### src/rtl/fwd_pkg.sv
// Shared opcode constants and scoreboard entry type
// for the forwarding / hazard controller.
package fwd_pkg;

  localparam logic [6:0] OPC_LUI       = 7'b0110111;
  localparam logic [6:0] OPC_AUIPC     = 7'b0010111;
  localparam logic [6:0] OPC_JAL       = 7'b1101111;
  localparam logic [6:0] OPC_JALR      = 7'b1100111;
  localparam logic [6:0] OPC_BRANCH    = 7'b1100011;
  localparam logic [6:0] OPC_STORE     = 7'b0100011;
  localparam logic [6:0] OPC_LOAD      = 7'b0000011;
  localparam logic [6:0] OPC_ARI_ITYPE = 7'b0010011;
  localparam logic [6:0] OPC_ARI_RTYPE = 7'b0110011;
  localparam logic [6:0] OPC_CSR       = 7'b1110011;

  typedef struct packed {
    logic       valid;
    logic [4:0] rd;
    logic       is_load;
  } sb_entry_t;

endpackage

### src/rtl/fwd_decode.sv
// Register-usage decode of the instruction sitting in decode:
// which of rd/rs1/rs2 are real and whether it is a load.
module fwd_decode
  import fwd_pkg::*;
(
  input  logic [31:0] inst,
  output logic        has_rd,
  output logic        has_rs1,
  output logic        has_rs2,
  output logic        is_load,
  output logic [4:0]  rd,
  output logic [4:0]  rs1,
  output logic [4:0]  rs2
);

  logic [6:0] opc;
  logic [2:0] funct3;
  logic       unused_bits;

  assign opc    = inst[6:0];
  assign funct3 = inst[14:12];
  assign rd     = inst[11:7];
  assign rs1    = inst[19:15];
  assign rs2    = inst[24:20];

  assign unused_bits = ^{inst[31:25], funct3[1:0]};

  assign has_rd = (opc != OPC_BRANCH) && (opc != OPC_STORE)
                && (rd != 5'd0);

  // CSR immediate forms reuse the rs1 field as a zimm
  assign has_rs1 = (opc != OPC_LUI) && (opc != OPC_AUIPC)
                 && (opc != OPC_JAL)
                 && !((opc == OPC_CSR) && funct3[2]);

  assign has_rs2 = (opc == OPC_ARI_RTYPE) || (opc == OPC_STORE)
                 || (opc == OPC_BRANCH);

  assign is_load = (opc == OPC_LOAD);

endmodule

### src/rtl/fwd_ctrl.sv
// Forwarding select and load-use stall generation from a
// shift-register scoreboard of in-flight destinations.
module fwd_ctrl
  import fwd_pkg::*;
#(
  parameter int DEPTH        = 2,
  parameter int LOAD_BUBBLES = 1,
  parameter int SEL_W        = $clog2(DEPTH + 1)
) (
  input  logic             clk,
  input  logic             rst,
  input  logic [31:0]      dec_inst,
  input  logic             dec_valid,
  input  logic             flush,
  output logic [SEL_W-1:0] fwd_sel1,
  output logic [SEL_W-1:0] fwd_sel2,
  output logic             stall,
  output logic [31:0]      stall_count
);

  logic       has_rd;
  logic       has_rs1;
  logic       has_rs2;
  logic       is_load;
  logic [4:0] rd;
  logic [4:0] rs1;
  logic [4:0] rs2;

  fwd_decode u_dec (
    .inst    (dec_inst),
    .has_rd  (has_rd),
    .has_rs1 (has_rs1),
    .has_rs2 (has_rs2),
    .is_load (is_load),
    .rd      (rd),
    .rs1     (rs1),
    .rs2     (rs2)
  );

  sb_entry_t sb [1:DEPTH];

  logic [SEL_W-1:0] sel1;
  logic [SEL_W-1:0] sel2;
  logic             ld1;
  logic             ld2;
  logic             use1;
  logic             use2;

  assign use1 = dec_valid && has_rs1 && (rs1 != 5'd0);
  assign use2 = dec_valid && has_rs2 && (rs2 != 5'd0);

  // Walk oldest to youngest so the youngest writer wins
  always_comb begin
    sel1 = '0;
    sel2 = '0;
    ld1  = 1'b0;
    ld2  = 1'b0;
    for (int k = DEPTH; k >= 1; k--) begin
      if (use1 && sb[k].valid && (sb[k].rd == rs1)) begin
        sel1 = SEL_W'(k);
        ld1  = sb[k].is_load && (k <= LOAD_BUBBLES);
      end
      if (use2 && sb[k].valid && (sb[k].rd == rs2)) begin
        sel2 = SEL_W'(k);
        ld2  = sb[k].is_load && (k <= LOAD_BUBBLES);
      end
    end
  end

  assign stall    = !flush && (ld1 || ld2);
  assign fwd_sel1 = flush ? '0 : sel1;
  assign fwd_sel2 = flush ? '0 : sel2;

  always_ff @(posedge clk or posedge rst) begin
    if (rst) begin
      for (int k = 1; k <= DEPTH; k++) sb[k] <= '0;
    end else if (flush) begin
      for (int k = 1; k <= DEPTH; k++) sb[k] <= '0;
    end else begin
      for (int k = DEPTH; k >= 2; k--) sb[k] <= sb[k-1];
      if (stall) begin
        sb[1] <= '0;
      end else begin
        sb[1] <= '{valid:   has_rd & dec_valid,
                   rd:      rd,
                   is_load: is_load};
      end
    end
  end

  always_ff @(posedge clk or posedge rst) begin
    if (rst) begin
      stall_count <= '0;
    end else if (stall && (stall_count != '1)) begin
      stall_count <= stall_count + 32'd1;
    end
  end

endmodule

### config.mk
export PLATFORM = ihp-sg13g2
export DESIGN_NAME = fwd_ctrl
export DESIGN_NICKNAME = d
export VERILOG_FILES = /design/src/rtl/fwd_pkg.sv /design/src/rtl/fwd_decode.sv /design/src/rtl/fwd_ctrl.sv
export SDC_FILE = /design/constraint.sdc
export NUM_CORES = 1
export LEC_CHECK = 0
export BUFFER_PORTS_ARGS = -buffer_cell sg13g2_buf_1
export CAP_MARGIN = 20
export CORE_UTILIZATION = 25
export CTS_CLUSTER_DIAMETER = 100
export DETAILED_ROUTE_END_ITERATION = 8
export PLACE_DENSITY = 0.53
export SLEW_MARGIN = 20
export SYNTH_ARGS = -nofsm -noshare
export SYNTH_HDL_FRONTEND = slang
export SYNTH_SLANG_ARGS = --single-unit
export TNS_END_PERCENT = 1
### constraint.sdc
create_clock -name clk -period 3.35 [get_ports clk]
set_clock_uncertainty 0.05 [all_clocks]
set_input_delay 0.67 -clock clk [delete_from_list [all_inputs] [get_ports clk]]
set_output_delay 0.67 -clock clk [all_outputs]
set_load 0.005 [all_outputs]
# Word-level counts from Yosys, hierarchy flattened
# Index checks and enable logic that the tools add are counted.
[word_totals]
ff_bits = 45
inputBits = 36
word_cells = 61
[classes]
add_sub_neg = 1
eq_ne = 15
mux = 10
bitwise_logic = 1
n_reduce_logical = 28
[ops]
columns = ["operator", "count"]
rows = [
  ["$add A32 B1 Y32 const B", 1],
  ["$ne A32 B32 Y1 const B", 1],
  ["$eq A5 B5 Y1", 4],
  ["$logic_and A1 B1 Y1", 20],
  ["$reduce_bool A5 Y1", 3],
  ["$eq A7 B6 Y1 const B", 2],
  ["$eq A7 B7 Y1 const B", 2],
  ["$mux W14", 1],
  ["$ne A7 B6 Y1 const B", 2],
  ["$ne A7 B7 Y1 const B", 2],
  ["$mux W2", 6],
  ["$eq A7 B2 Y1 const B", 1],
  ["$mux W7", 1],
  ["$ne A7 B5 Y1 const B", 1],
  ["$logic_or A1 B1 Y1", 3],
  ["$logic_not A1 Y1", 2],
  ["$mux W1", 2],
  ["$and A1 B1 Y1", 1],
]

# Depth between registers and ports, before layout
[logic_depth]
word_depth = 13
depth_mapped = 8
ltp_nobuf = 6

# Hierarchy
# From an unflattened synthesis, not the netlist that was laid out.
[hier_totals]
hier_cells = 247
hier_area_um2 = 4427.0
[modules_own_cells]
columns = ["module", "instances", "cells_each", "area_per_inst_um2", "seq_area_each_um2"]
rows = [
  ["fwd_ctrl", 1, 215, 4149.5, 2204.5],
  ["fwd_decode", 1, 32, 277.5, 0.0],
]

# Worst setup path after synthesis
# Ideal clock, no wire load.
[synth_path]
path_kind = "in2out"
from = "input port dec_inst[16]"
to = "output port stall"
t_arrival_ps = 1493
required_time_ps = 2630
path_slack_ps = 1137
stages = 7
cell_sequence = "xor2_1 nor4_2 nand3b_1 o21ai_1 buf_8 buf_8 and3_1"
[synth_between]
elab_chain_cells = 7
word_cells_on_any_way = 8
[synth_lines]
columns = ["element", "line_no", "text"]
rows = [
  ["from (decl)", "fwd_ctrl.sv:12", "input logic [31:0] dec_inst,"],
  ["$reduce_bool A5 Y1", "fwd_ctrl.sv:49", "assign use1 = dec_valid && has_rs1 && (rs1 != 5'd0);"],
  ["$logic_and A1 B1 Y1", "fwd_ctrl.sv:49", ""],
  ["$logic_and A1 B1 Y1", "fwd_ctrl.sv:59", "if (use1 && sb[k].valid && (sb[k].rd == rs1)) begin"],
  ["$logic_and A1 B1 Y1 *", "fwd_ctrl.sv:59", ""],
  ["$mux W1 *", "fwd_ctrl.sv:59", ""],
  ["$logic_or A1 B1 Y1 *", "fwd_ctrl.sv:70", "assign stall = !flush && (ld1 || ld2);"],
  ["$logic_and A1 B1 Y1 *", "fwd_ctrl.sv:70", ""],
  ["to (decl)", "fwd_ctrl.sv:17", "output logic stall,"],
]
# Mark *: on every way between the ends. The rest lies on a longest branch, timed or not.

# Worst setup path in the final report
# Same ends and word-level chain as after synthesis.

==> qor.csv <==
stage,metric,value,unit
run_status,outcome,"complete, no violations",
worst_hold_path,min_to,sb[6],
worst_setup_path,cp.buffers_inverters,2,
pwr,power.leakage,763,nW
placement,place_congestion,0.482,
cells_and_area,final_common_cell,buf_1,
routing,drt_pre_antenna_iters,4,
routing,antenna_left,0,
cells_and_area,seqCellArea,2200,µm²
clocking,cts_tree,built,
clocking,clk_pin_slew,0.04,ns
sta,tightest_slew,0.307,ns
die,num_io_pins,73,
clocking,cts_sinks,45,
run,max_cap_violations,0,
worst_setup_path,cp_common_cell,buf_1,
worst_setup_path,cp-startpoint,dec_inst[16],
routing,wl_per_cell,27.1,µm
routing,drtIter0Drc,86,
worst_setup_path,required,2.63,ns
sta,maxSlewViolCount,0,
cells_and_area,fillers,1177,
grt,use_metal2,0.121,
grt,metal3_usage,0.0599,
sta,min_period,2.38,ns
cells_and_area,syn_to_final_growth,13.1,%
clocking,htree_levels,3,
yosys,syn-cell-area,4440,µm²
pwr,ir_drop,928,µV
grt,grt_pass1_vias,1948,
clocking,clockBufferDepth,2,
grt,antenna_found_initial,0,
grt,globalRouteOverflowTotal,0,
yosys,synth_seq_cells,45,
sta,hold_viol_final,0,
clocking,postCtsHoldBufs,0,
grt,grt_max_degree,9,
worst_setup_path,critPathKind,in -> out,
worst_setup_path,cpLargestDelayFamily,simple AND/OR/NAND/NOR gates,
sta,drv_fanout,0,
clocking,cts_resized,0,
cells_and_area,multiInputGateArea,2060,µm²
yosys,synth_area_leaders,"dfrbpq_1, xnor2_1, xor2_1, nand3_1, nand4_1",
die,n_tap_cell,0,
worst_setup_path,critPathMaxStageDelay,0.18,ns
sta,setup_viol,0,
die,coreArea,17100,µm²
worst_setup_path,r2r_setup_slack,1.44,ns
grt,track_usage,0.0434,
yosys,ys_warn_count,1,
worst_setup_path,startpoint_type,primary input,
clocking,cts-root-buf,buf_4,
routing,vias_per_cell,5.98,
cells_and_area,diodes,0,
die,start_util,0.260,
die,dieWidth,168,µm
worst_hold_path,hold_class,reg -> reg,
clocking,insertion_delay,0.24,ns
worst_setup_path,crit_fanout,3,
worst_hold_path,min_from,sb[13],
placement,numPortBuffers,63,
placement,dp.cells,311,
routing,routed_wl,8760,µm
worst_hold_path,whs_path_depth,1,
placement,hpwlAfterDp,7160,µm
worst_setup_path,arrival,1.66,ns
grt,grt.busiest_layer,Metal2,
yosys,synth_area_leader_cell,dfrbpq_1,
yosys,synth_nets,275,
yosys,synth_ff_type,dfrbpq_1,
worst_setup_path,cp_num_cells,7,
worst_setup_path,endpoint_kind,output pin,
cells_and_area,final_cell_mix,"buf_1, dfrbpq_1, xnor2_1",
sta,fin_crit_sh,0.711,
clocking,numCtsBuffers,9,
pwr,p_per_area,198,nW/µm²
yosys,synth_top_area_frac,0.496,
routing,num_vias,1930,
die,fp.dieArea,28300,µm²
yosys,syn_avg_cell_area,18.6,µm²
cells_and_area,fin_nets,358,
clocking,cts_setup_buffers,0,
sta,finalSetupTns,0,ns
cells_and_area,drive_gt1_frac,0.0433,
sta,max_freq,420,MHz
yosys,syn_inst,239,
grt,grt_pass1_wl,13300,µm
worst_setup_path,reg2reg_to,stall_count[3],
yosys,ys_seq_area_frac,0.496,
routing,drc,0,
worst_setup_path,r2r-start,sb[12],
worst_setup_path,reg2regPathDepth,9,
grt,metal4_usage,0,
die,row_count,34,
cells_and_area,stdcell_count,323,
yosys,yosysUniqueCellTypes,30,
worst_setup_path,slowest_stage,nor4_2,
sta,maxSlewHeadroom,0.878,
die,die_height,168,µm
sta,rsz0062_at_grt,false,
worst_setup_path,path_cells,buf_1 -> xor2_1 -> nor4_2 -> nand3b_1 -> o21ai_1 -> and3_1 -> buf_1,
[state kept, by name (all words and copies together) (netlist names)]
| signal | flops |
|---|---|
| stall_count | 32 |
| sb | 13 |
[final cells by class]
cell class / instances / share of cell area
inverter: 7 / 0.00759
multi-input combinational: 180 / 0.410
clock buffer: 9 / 0.0260
clock inverter: 3 / 0.00325
timing repair buffer: 79 / 0.114
sequential: 45 / 0.439
[power breakdown]
part | internal, mW | switching (mW) | total, mW
registers | 0.731 | 0.00379 | 0.735
logic | 0.0194 | 0.0257 | 0.0452
clock network | 0.101 | 0.114 | 0.216
[kinds of logic (layout without fill, tap and decap cells)]
group                  count (synthesis)  in the layout  synth area share
flip-flops                            45             45             0.496
AND/OR/NAND/NOR                      122            122             0.278
AO/OA/AOI/OAI                          7              7            0.0171
multiplexers                           2              2           0.00817
XOR/XNOR                              49             49             0.160
buffers and inverters                 14             98            0.0400
[through the flow]
stage | worst slack [ns] | power [mW] | hold slack, ns | cell area, µm² | util
after CTS | 0.967 | 1.01 | 0.238 | 5020 | 0.294
final | 0.968 | 0.996 | 0.239 | 5020 | 0.294
after global placement | 0.886 | 0.789 | 0.231 | 4880 | 0.285
after detailed placement | 0.878 | 0.789 | 0.232 | 4880 | 0.285
after global routing | 0.845 | 1.02 | 0.257 | 5020 | 0.294
after floorplan | 1.14 | 0.769 | 0.215 | 4440 | -
[metal layers]
| metal | wire length [µm] | share of wire |
|---|---|---|
| Metal2 | 5130 | 0.59 |
| Metal3 | 3530 | 0.40 |
| Metal4 | 106 | 0.012 |
| Metal5 | 0 | 0 |
[Yosys cell counts (7+ instances only)]
cell and instances:
nand2_1 8, xor2_1 16, nor4_1 11, nor2b_1 8, nand4_1 18, and2_1 18, nand3_1 23, inv_1 7
and4_1 8, dfrbpq_1 45, nor2_1 7, xnor2_1 33
[how the worst max path moves through the flow]
stage | endpoint | slack (ns)
after floorplan | stall | 1.14
after global placement | stall_count[8] | 0.89
after detailed placement | stall_count[6] | 0.88
after CTS | stall | 0.97
after global routing | stall | 0.84
final | stall | 0.97
Note: power is estimated with default switching activity, not from simulation.
